`config.mk`:
```
export PLATFORM = asap7
export DESIGN_NAME = global_stats_dumper
export DESIGN_NICKNAME = d
export VERILOG_FILES = /design/src/rtl/global_stats_dumper.sv
export SDC_FILE = /design/constraint.sdc
export NUM_CORES = 1
export LEC_CHECK = 0
export BUFFER_PORTS_ARGS = -buffer_cell BUFx2_ASAP7_75t_R
export CAP_MARGIN = 5
export CORE_MARGIN = 2.5
export CORE_UTILIZATION = 50
export CORNER = TC
export CTS_CLUSTER_DIAMETER = 30
export DETAILED_ROUTE_END_ITERATION = 10
export PLACE_DENSITY = 0.84
export SYNTH_ARGS = -nofsm -noshare
export SYNTH_HDL_FRONTEND = slang
export SYNTH_SLANG_ARGS = --single-unit
```
`constraint.sdc`:
```
# times in ps, capacitances in fF
create_clock -name clk -period 235 [get_ports clk]
set_clock_uncertainty 10 [all_clocks]
set_input_delay 11.75 -clock clk [delete_from_list [all_inputs] [get_ports clk]]
set_output_delay 11.75 -clock clk [all_outputs]
set_load 2 [all_outputs]
```
`src/rtl/global_stats_dumper.sv`:
```
// global_stats_dumper: snapshots the global statistics counters on request and
// streams them as a framed packet (header, counter words low-word-first,
// XOR checksum trailer) over a valid/ready output port.
module global_stats_dumper #(
    parameter int NUM_COUNTERS  = 4,
    parameter int COUNTER_WIDTH = 64,
    parameter int OUT_WIDTH     = 32
) (
    input  logic                                  clk,
    input  logic                                  reset,
    input  logic [NUM_COUNTERS*COUNTER_WIDTH-1:0] counters_in,
    input  logic                                  dump_req,
    output logic                                  busy,
    output logic                                  out_valid,
    input  logic                                  out_ready,
    output logic [OUT_WIDTH-1:0]                  out_data,
    output logic                                  out_last,
    output logic [7:0]                            dropped_reqs,
    output logic [1:0]                            dbg_state
);

    // Output handshake: a word transfers on a rising edge where
    // out_valid && out_ready. While out_valid is high and out_ready is low,
    // out_data and out_last hold. out_valid is a function of registered state
    // only (never of out_ready) and only drops after the trailer transfers or
    // on reset.

    localparam int WPC         = COUNTER_WIDTH / OUT_WIDTH;
    localparam int TOTAL_WORDS = NUM_COUNTERS * WPC;
    localparam int SNAP_W      = NUM_COUNTERS * COUNTER_WIDTH;
    localparam int IDX_W       = (TOTAL_WORDS > 1) ? $clog2(TOTAL_WORDS) : 1;

    localparam logic [1:0] ST_IDLE    = 2'd0;
    localparam logic [1:0] ST_HEADER  = 2'd1;
    localparam logic [1:0] ST_DATA    = 2'd2;
    localparam logic [1:0] ST_TRAILER = 2'd3;

    localparam logic [IDX_W-1:0] LAST_IDX = IDX_W'(TOTAL_WORDS - 1);

    // Magic in the top 16 bits, counter count in the low byte; with a 16-bit
    // port the magic takes precedence where the two fields overlap.
    function automatic logic [OUT_WIDTH-1:0] build_header();
        logic [OUT_WIDTH-1:0] h;
        h                    = '0;
        h[7:0]               = 8'(NUM_COUNTERS);
        h[OUT_WIDTH-1 -: 16] = 16'h5A7A;
        return h;
    endfunction

    localparam logic [OUT_WIDTH-1:0] HEADER_WORD = build_header();

    logic [1:0]           state;
    logic [IDX_W-1:0]     idx;
    logic [SNAP_W-1:0]    snapshot;
    logic [OUT_WIDTH-1:0] checksum;
    logic [OUT_WIDTH-1:0] xor_in;
    logic [OUT_WIDTH-1:0] data_word;
    logic                 xfer;

    assign xfer      = out_valid && out_ready;
    assign busy      = (state != ST_IDLE);
    assign out_valid = (state != ST_IDLE);
    assign out_last  = (state == ST_TRAILER);
    assign dbg_state = state;
    assign data_word = snapshot[int'(idx)*OUT_WIDTH +: OUT_WIDTH];

    // Trailer value precomputed from the live counters so it can be latched
    // together with the snapshot on the accepting edge.
    always_comb begin
        xor_in = HEADER_WORD;
        for (int w = 0; w < TOTAL_WORDS; w++) begin
            xor_in = xor_in ^ counters_in[w*OUT_WIDTH +: OUT_WIDTH];
        end
    end

    // Output word mux; idle drives zero so the bus is quiet between frames.
    always_comb begin
        out_data = '0;
        case (state)
            ST_HEADER:  out_data = HEADER_WORD;
            ST_DATA:    out_data = data_word;
            ST_TRAILER: out_data = checksum;
            default:    out_data = '0;
        endcase
    end

    // Frame FSM: snapshot on request, then walk header, data words, trailer.
    always_ff @(posedge clk) begin
        if (reset) begin
            state    <= ST_IDLE;
            idx      <= '0;
            snapshot <= '0;
            checksum <= '0;
        end else begin
            case (state)
                ST_IDLE: begin
                    if (dump_req) begin
                        snapshot <= counters_in;
                        checksum <= xor_in;
                        idx      <= '0;
                        state    <= ST_HEADER;
                    end
                end
                ST_HEADER: begin
                    if (xfer) begin
                        idx   <= '0;
                        state <= ST_DATA;
                    end
                end
                ST_DATA: begin
                    if (xfer) begin
                        if (idx == LAST_IDX) begin
                            state <= ST_TRAILER;
                        end else begin
                            idx <= idx + 1'b1;
                        end
                    end
                end
                ST_TRAILER: begin
                    if (xfer) begin
                        state <= ST_IDLE;
                    end
                end
                default: state <= ST_IDLE;
            endcase
        end
    end

    // Saturating count of requests that arrive while a frame is in flight.
    always_ff @(posedge clk) begin
        if (reset) begin
            dropped_reqs <= '0;
        end else if (dump_req && (state != ST_IDLE) && (dropped_reqs != 8'hFF)) begin
            dropped_reqs <= dropped_reqs + 8'd1;
        end
    end

endmodule

```
==> metrics.txt, run 1 <==
worst ir drop on vdd=approximately 0.012 V; y dimension of the die=27.2 um; proportion of layout cells with a drive suffix above 1=between 70% and 80%; WL final=between 10000 and 15000 um; number of H-tree branching levels=1; Largest stage delay, worst path=71 ps; final cycle utilization of the critical path=170%; post-synthesis cell type count=28; Antenna Cells=0; final count of hold timing violations=4; CTS tree=done; Min-Delay Path Depth=5; number of slew-limit violations in the final report=0; RSZ-0062 raised after global routing=yes; P&R area growth vs syn=53.5%; max cap viols=0; result of the run=finished, violations left; Slew headroom=between 70% and 80%; minimum hold slack=-1.34 ps; crit path buf inv count=3; DRC viols=0; I/O Pins=roughly 300; routability-driven placement congestion ratio=about 0.6; element type at the critical path start=flip-flop; CTS sink cnt=301; highest clock rate=approximately 2.5 GHz; Syn Inst Count=~1.8k; Warnings, synthesis=1; area fraction of the dominant cell type after synthesis=between 30% and 40%; Most used DFF post-synth=DFFHQNx1_ASAP7_75t_R; Cell Chain, Critical Path=BUFx12f > BUFx12f > NAND2x1 > OA211x2 > OR3x1 > AO32x1 > BUFx3; via count normalized by instance count=approximately 8; clock buffer depth=3; routed length per instance=about 3.2 um; number of nets with antenna violations after routing=0; via count of the first global-routing pass=roughly 20k; Post-Syn Area=about 250 sq um; worst path required time=between 200 and 250 ps; cell type of the slowest stage on the worst timing path=DFFHQNx3_ASAP7_75t_R; Power Dens Cells=15200 nW/um^2; worst path setup slack after routing=-164 ps; initial cell density of the core=about half; post-placement cell count=~2.2k; HPWL after DPL=5070 um; clock period minus worst slack=approximately 400 ps; nets=roughly 3.4k; Port Buffer Count=between 300 and 400; final-report setup violation count=338; cell leakage power=about 370 nW; r2r endpoint=snapshot[28]; root buffer cell=BUFx8_ASAP7_75t_R; start-to-end type of the worst setup path=flip-flop to output pin; Slew @ Worst Pin=70.8 ps; launch instance of the worst min-delay path=counters_in[141]; Setup TNS=-17718 ps; maximum number of pins on one net before global-route repair=52; violations in the final reports=negative hold slack, negative setup slack; leading area contributor after synthesis=DFFHQNx1_ASAP7_75t_R; top area cells in the synthesized netlist=DFFHQNx1_ASAP7_75t_R (36%), OA211x2_ASAP7_75t_R (18%), XNOR2x2_ASAP7_75t_R (13%), NAND2x1_ASAP7_75t_R (9.6%), OR2x2_ASAP7_75t_R (4.6%); clock latency of the later-clocked register in the worst-skew pair=a little over 90 ps; Crit Path Max Fanout=23; area of the core region=483 sq um; most used cell along the critical path=BUFx12f_ASAP7_75t_R; clock slew seen by the registers of the worst setup and hold paths=~19 ps; Starting DRT DRC Count=around 760; nature of the critical path endpoint=output pin; end point of the worst hold path=snapshot[141]; final standard cell count with taps included and fillers excluded=between 3k and 4k; Data arrival, critical path=~380 ps; average cell area after synthesis=approximately 0.13 sq um; synthesis-stage register bit count=301; wire length of the first global-routing pass=about 12000 um; number of buffers added by the clock tree synthesis step=18; Reg2Reg Depth=9; sequential share of the synthesized area=35.7%; path category of the worst min-delay check=input pin to flip-flop; RR Startpoint=dbg_state[0]; total global routing track utilization=about an eighth; vias after detailed routing=between 20k and 30k; die outline area=739 sq um; width of the chip=between 20 and 30 um; post-synthesis net count=about 2.1k; Rows=81; gr ovfl total=0; number of detailed-routing iterations run before antenna repair=4; ys async rst share=0%; flop2flop setup slack=-62 ps; cell class contributing the biggest share of worst-path delay=buffers and inverters
[sequential cells by signal (all words and copies together) (netlist names)]
name / count
checksum: 32
dbg_state: 2
dropped_reqs: 8
idx: 3
snapshot: 256
[cells in the mapped netlist, drive strengths merged, types with 4 or more instances]
master	n
AND2	5
AND3	4
AO21	6
AO32	32
BUF	155
DFFHQN	301
INV	165
NAND2	271
NOR2	5
OA21	46
OA211	389
OAI21	11
OR2	129
OR3	80
XNOR2	194
XOR2	32
[worst reg2reg max path, stage delays in order, from the launching register on]
cell,delay (ps)
DFFHQNx1_ASAP7_75t_R,61
BUFx3_ASAP7_75t_R,27
INVx2_ASAP7_75t_R,9
OR3x2_ASAP7_75t_R,38
BUFx6f_ASAP7_75t_R,23
BUFx6f_ASAP7_75t_R,21
BUFx12f_ASAP7_75t_R,19
BUFx24_ASAP7_75t_R,29
NAND2x2_ASAP7_75t_R,17
OA211x2_ASAP7_75t_R,29
[worst max-delay path by stage]
stage,from,endpoint,slack [ps],cells after the start
after floorplan,dbg_state[1],snapshot[128],-15,8
final,idx[1],out_data[13],-164,7
after detailed placement,idx[0],out_data[21],-56,7
after CTS,idx[0],out_data[21],-151,7
after global routing,idx[1],out_data[13],-170,7
after global placement,idx[0],out_data[30],-54,7
[stage by stage]
step           instance area [sq um]  hold WS, ps  utilization, %  power (W)  setup slack, ps
2_1_floorplan                    249         12.0               -    0.00341            -14.7
3_3_place_gp                     271         39.6            56.1    0.00364            -54.2
3_5_place_dp                     271         40.0            56.1    0.00366            -56.0
4_1_cts                          328        -52.5            68.0    0.00523             -151
5_1_grt                          378        -3.79            78.2    0.00580             -170
6_report                         378        -1.34            78.2    0.00573             -164
[repair_timing]
| item | CTS | global route |
|---|---|---|
| hold endpoints to repair | 280 | 280 |
| pin swaps | 67 | 70 |
| resized for setup | 193 | 136 |
| hold buffers | 466 | 539 |
| setup buffers | 15 | 19 |
| setup endpoints to repair | 323 | 340 |
| gates cloned | 39 | 21 |
[report_power, final]
part | switching, W | internal (W)
Sequential | 0.000170 | 0.00187
Clock | 0.000585 | 0.000648
Combinational | 0.000999 | 0.00146
[area by class of cell]
type | count | area, sq um
fillers | 1515 | 105
multi-input cells | 1215 | 142
inverters | 165 | 7.35
repair buffers | 1483 | 128
flip-flops and latches | 301 | 87.8
well taps | 162 | 4.72
clock inverters | 3 | 0.525
clock buffers | 28 | 7.20
[kinds of logic (layout without fill, tap and decap cells)]
logic type | Yosys count | count (layout) | share of synthesized area, %
simple gates | 498 | 498 | 17.8
compound gates | 491 | 491 | 23.0
buf+inv | 320 | 1679 | 8.74
flops | 301 | 301 | 35.7
xor+xnor | 226 | 226 | 14.7
[cell usage in the layout (no fill, tap or decap), drive strengths merged]
cell / count
XOR2: 32
AND4: 2
INV: 167
AO21: 6
OR3: 80
BUF: 1511
NAND2: 271
AOI21: 3
DFFHQN: 301
AND3: 4
OAI21: 11
OA211: 389
AOI221: 1
AOI22: 1
CKINVDC: 1
AO32: 32
OR2: 129
AND2: 5
AOI211: 2
OR4: 2
OA21: 46
NOR2: 5
XNOR2: 194
[metal layers]
metal / wire length, um / part of all wire [%] / GRT usage, %
M2: 2930 / 28 / 27.4
M3: 5100 / 48 / 24.6
M6: 1 / 0.0094 / 0
M5: 958 / 9.0 / 4.47
M7: 7 / 0.066 / 0
M4: 1620 / 15 / 3.96
Power figures use the tool's default switching activity.
==> run 2: changes to the inputs <==
--- a/config.mk
+++ b/config.mk
@@ -12,7 +12,7 @@
 export CORNER = TC
 export CTS_CLUSTER_DIAMETER = 30
 export DETAILED_ROUTE_END_ITERATION = 10
-export PLACE_DENSITY = 0.84
+export PLACE_DENSITY = 0.81
 export SYNTH_ARGS = -nofsm -noshare
 export SYNTH_HDL_FRONTEND = slang
 export SYNTH_SLANG_ARGS = --single-unit
==> constraint.sdc (replaced) <==
# times in ps, capacitances in fF
create_clock -name clk -period 420 [get_ports clk]
set_clock_uncertainty 10 [all_clocks]
set_input_delay 21 -clock clk [delete_from_list [all_inputs] [get_ports clk]]
set_output_delay 21 -clock clk [all_outputs]
set_load 2 [all_outputs]
==> metrics.txt, run 2 (synthesis results as in run 1) <==
result of the run=complete, no violations; Largest regs=snapshot (256), checksum (32), dropped_reqs (8); proportion of layout cells with a drive suffix above 1=between 60% and 70%; routability-driven placement congestion ratio=0.584; post-layout util=between 60% and 70%; gr ovfl total=0; vias after detailed routing=~22k; start-to-end type of the worst setup path=flip-flop to output pin; highest clock rate=2.39 GHz; Port Buffer Count=a little over 300; DRC viols=0; routed length per instance=2.67 um; width of the chip=27.2 um; Rows=81; Placement Cell Area=~260 sq um; worst path required time=a little under 400 ps; wire length of the first global-routing pass=about 10000 um; total global routing track utilization=between 10% and 20%; clock period minus worst slack=around 420 ps; Starting DRT DRC Count=750; clock slew seen by the registers of the worst setup and hold paths=about 17 ps; placement-stage worst setup slack=89.9 ps; nets=around 3.1k; path category of the worst min-delay check=input pin to flip-flop; y dimension of the die=around 27 um; clock latency of the later-clocked register in the worst-skew pair=a little under 90 ps; total power=between 0.002 and 0.003 W; Power Dens Cells=between 8000 and 9000 nW/um^2; total non-filler cell area in the finished layout=around 330 sq um; via count of the first global-routing pass=between 15k and 20k; final-report setup violation count=0; number of detailed-routing iterations run before antenna repair=4; most frequent standard cell in the layout excluding fill and tap cells=BUFx2_ASAP7_75t_R; register bank with the most flops=snapshot; element type at the critical path start=flip-flop; number of buffers added by the clock tree synthesis step=18; number of nets with antenna violations after routing=0; root buffer cell=BUFx8_ASAP7_75t_R; Crit Path Max Fanout=30; max FFs per register=256; number of slew-limit violations in the final report=0; die outline area=roughly 740 sq um; I/O Pins=just over 300; HPWL after DPL=roughly 4700 um; Slew headroom=~27%; RSZ-0062 raised after global routing=yes; via count normalized by instance count=roughly 7.5; initial cell density of the core=50.9%; Slew @ Worst Pin=between 200 and 250 ps; P&R area growth vs syn=33.4%; worst ir drop on vdd=between 0.007 and 0.008 V; worst path setup slack after routing=between 1 and 1.5 ps; nature of the critical path endpoint=output pin; max cap viols=0; final cycle utilization of the critical path=99.7%; cell leakage power=301 nW; WL final=between 7000 and 8000 um; final count of hold timing violations=0; CTS sink cnt=~300; CTS tree=done; area of the core region=a little under 500 sq um; maximum number of pins on one net before global-route repair=125; Data arrival, critical path=about 390 ps; leading cell types in the layout, fill and taps excluded=BUFx2_ASAP7_75t_R (1083), OA211x2_ASAP7_75t_R (389), DFFHQNx1_ASAP7_75t_R (299), NAND2x1_ASAP7_75t_R (269), XNOR2x2_ASAP7_75t_R (194); number of H-tree branching levels=1; Antenna Cells=0; minimum hold slack=about 2.8 ps; clock buffer depth=3
-- run 2: changes by cell type in the layout (fill, tap and decap cells not counted), sizes merged --
cell     change
BUF        -370
CKINVDC      -1
-- run 2: cell type report --
class                           count  area (sq um)
Clock buffer                       29          7.01
Inverter                          165          7.30
Tap cell                          162          4.72
Multi-Input combinational cell   1215           137
Sequential cell                   301          87.8
Clock inverter                      2         0.146
Timing Repair Buffer             1112          84.3
Fill cell                        2026           155
-- run 2: worst max-delay path, cell delays in order, from the launching register on --
cell and delay [ps]:
DFFHQNx3_ASAP7_75t_R 80, BUFx5_ASAP7_75t_R 47, NAND2x1_ASAP7_75t_R 18, OA211x2_ASAP7_75t_R 39
OR3x1_ASAP7_75t_R 37, AO32x1_ASAP7_75t_R 38, BUFx2_ASAP7_75t_R 27
-- run 2: path summary, 6_finish.rpt --
path	startpoint	endpoint	slack (ps)	cells past startpoint
setup / recovery	idx[1]	out_data[14]	1	6
hold / removal	reset	dropped_reqs[3]	3	4
setup reg to reg	dbg_state[0]	snapshot[178]	20	6
hold reg to reg	checksum[19]	checksum[19]	55	2
-- run 2: timing repair --
item,CTS,global route
resized for setup,2,24
cloned,0,4
setup buffers,0,5
pin swaps,0,12
endpoints found under the hold margin,276,125
setup endpoints to repair,8,32
hold buffers,441,335
-- run 2: stage by stage --
| stage | TNS [ps] | std cells |
|---|---|---|
| floorplan | 0 | 1836 |
| global placement | 0 | 2170 |
| detailed placement | 0 | 2170 |
| CTS | 0 | 2642 |
| global route | -18.4 | 2986 |
| finish | 0 | 2986 |
-- run 2: layer usage --
layer  up-vias  GRT usage, %  routed length (um)  part of all wire (%)
M1        8192             -                   -                     -
M2       11852          25.4                2770                    35
M3        2028          19.3                3560                    45
M4         385          3.91                1060                    13
M5           0          4.48                 586                   7.3
M6           0             0                   0                     0
M7           -             0                   0                     0
-- run 2: report_power, final --
group	switching, W	internal [W]	total [W]
Clock	0.000312	0.000344	0.000656
Sequential	0.0000750	0.00105	0.00112
Combinational	0.000439	0.000644	0.00108
==> run 3: changes to the inputs <==
==> constraint.sdc (replaced) <==
# times in ps, capacitances in fF
create_clock -name clk -period 420 [get_ports clk]
set_clock_uncertainty 10 [all_clocks]
set_input_delay 21 -clock clk [delete_from_list [all_inputs] [get_ports clk]]
set_output_delay 21 -clock clk [all_outputs]
set_load 10 [all_outputs]
==> metrics.txt, run 3 (synthesis results as in run 1) <==
result of the run=finished, violations left; violations in the final reports=negative setup slack; Cell Chain, Critical Path=BUFx12f > OA211x2 > OR3x1 > AO32x1 > BUFx2; number of nets with antenna violations after routing=0; Rows=81; routability-driven placement congestion ratio=0.587; launching element of the worst setup path=idx[0]; minimum hold slack=~3.7 ps; worst path required time=roughly 400 ps; max FFs per register=256; Antenna Cells=0; RR Startpoint=dbg_state[0]; P&R area growth vs syn=33.2%; highest clock rate=roughly 2.3 GHz; number of detailed-routing iterations run before antenna repair=4; most frequent standard cell in the layout excluding fill and tap cells=BUFx2_ASAP7_75t_R; maximum number of pins on one net before global-route repair=approximately 150; final-report setup violation count=12; leading cell types in the layout, fill and taps excluded=BUFx2_ASAP7_75t_R (1056), OA211x2_ASAP7_75t_R (389), DFFHQNx1_ASAP7_75t_R (299), NAND2x1_ASAP7_75t_R (269), XNOR2x2_ASAP7_75t_R (194); HPWL after DPL=around 4700 um; root buffer cell=BUFx8_ASAP7_75t_R; Port Buffer Count=304; nets=3066; Largest stage delay, worst path=80 ps; start-to-end type of the worst setup path=flip-flop to output pin; final cycle utilization of the critical path=103%; width of the chip=between 20 and 30 um; CTS sink cnt=about 300; clock slew seen by the registers of the worst setup and hold paths=~17 ps; initial cell density of the core=50.9%; WL final=7760 um; Routed M3 length=roughly 3400 um; routed length per instance=between 2 and 3 um; proportion of layout cells with a drive suffix above 1=between 60% and 70%; register bank with the most flops=snapshot; number of inserted filler cells in the final layout=~2.1k; flop2flop setup slack=26 ps; via count normalized by instance count=~7.4; path category of the worst min-delay check=input pin to flip-flop; Data arrival, critical path=~400 ps; via count of the first global-routing pass=~18k; crit path buf inv count=2; element type at the critical path start=flip-flop; area of the core region=approximately 480 sq um; cell class contributing the biggest share of worst-path delay=compound AO/OA/AOI/OAI gates; Power Dens Cells=8710 nW/um^2; die outline area=about 740 sq um; worst ir drop on vdd=about 0.0066 V; Slew @ Worst Pin=179 ps; nature of the critical path endpoint=output pin; number of slew-limit violations in the final report=0; RSZ-0062 raised after global routing=yes; wire length of the first global-routing pass=slightly above 10000 um; Largest regs=snapshot (256), checksum (32), dropped_reqs (8); clock buffer depth=3; vias after detailed routing=about 22k; number of buffers added by the clock tree synthesis step=17; Crit Path Max Fanout=70; Slew headroom=44.0%; cell leakage power=between 200 and 300 nW; wl on M2=around 2700 um; y dimension of the die=about 27 um; gr ovfl total=0; number of H-tree branching levels=1; total global routing track utilization=between 10% and 20%; final count of hold timing violations=0; Setup TNS=-65.2 ps; max cap viols=0; worst path setup slack after routing=-13.0 ps; M4 Wirelength=roughly 1100 um; Starting DRT DRC Count=~450; DRC viols=0; clock latency of the later-clocked register in the worst-skew pair=roughly 86 ps; launch instance of the worst min-delay path=reset; cell type of the slowest stage on the worst timing path=DFFHQNx3_ASAP7_75t_R; clock period minus worst slack=about 430 ps; CTS tree=done; I/O Pins=305
## run 3: cell types whose count changed in the layout (fill, tap and decap cells not counted)
| cell | delta |
|---|---|
| BUFx10_ASAP7_75t_R | +4 |
| BUFx16f_ASAP7_75t_R | -4 |
| BUFx2_ASAP7_75t_R | -27 |
| BUFx24_ASAP7_75t_R | -1 |
| BUFx3_ASAP7_75t_R | +11 |
| BUFx4f_ASAP7_75t_R | +3 |
| BUFx5_ASAP7_75t_R | -1 |
| BUFx6f_ASAP7_75t_R | +8 |
| BUFx8_ASAP7_75t_R | -2 |
| CKINVDCx5p33_ASAP7_75t_R | +1 |
| INVx3_ASAP7_75t_R | -1 |
| INVx5_ASAP7_75t_R | +1 |
## run 3: final cells by class
type                    instances  area, sq um  area share, %
multi-input cells            1215          137           41.7
flip-flops and latches        301         87.8           26.8
repair buffers               1106         84.3           25.7
inverters                     165         7.30           2.23
clock buffers                  26         6.15           1.88
well taps                     162         4.72           1.44
clock inverters                 3        0.496          0.151
## run 3: per-layer routing
metal / vias to the layer above / global-route usage [%]
M1: 8177 / -
M2: 11596 / 25.4
M3: 2021 / 19.7
M4: 349 / 4.40
M5: 2 / 4.08
M6: 0 / 0
M7: - / 0
## run 3: final timing paths
check,depth (start not counted),endpoint
max reg2reg,6,snapshot[18]
min reg2reg,2,checksum[2]
max,5,out_data[27]
min,4,dropped_reqs[3]
## run 3: where the power goes
group	leakage (nW)	internal [W]	switching, W
registers	68.3	0.00105	0.0000749
clock network	9.69	0.000306	0.000302
logic	222	0.000645	0.000479
total	300	0.00200	0.000856
## run 3: tightest hold or removal path, stage by stage
cell	delay [ps]
BUFx2_ASAP7_75t_R	14
BUFx2_ASAP7_75t_R	22
BUFx2_ASAP7_75t_R	36
AOI221x1_ASAP7_75t_R	18
## run 3: stage by stage
step | instance area (sq um) | util [%] | total power (W) | instances | setup slack, ps
after floorplan | 246 | - | 0.00193 | 1836 | 135
after global placement | 262 | 54.2 | 0.00203 | 2172 | 75.4
after detailed placement | 262 | 54.2 | 0.00204 | 2172 | 74.9
after CTS | 301 | 62.4 | 0.00273 | 2642 | -1.07
after global routing | 328 | 67.8 | 0.00291 | 2978 | -11.4
final | 328 | 67.8 | 0.00285 | 2978 | -13.0
## run 3: repair_timing
action | 4_1_cts | 5_1_grt
gates cloned | 0 | 1
resized for setup | 23 | 54
setup buffers | 0 | 2
pin swaps | 31 | 7
endpoints found under the setup margin | 32 | 32
hold buffers | 441 | 333
hold endpoints to repair | 276 | 129
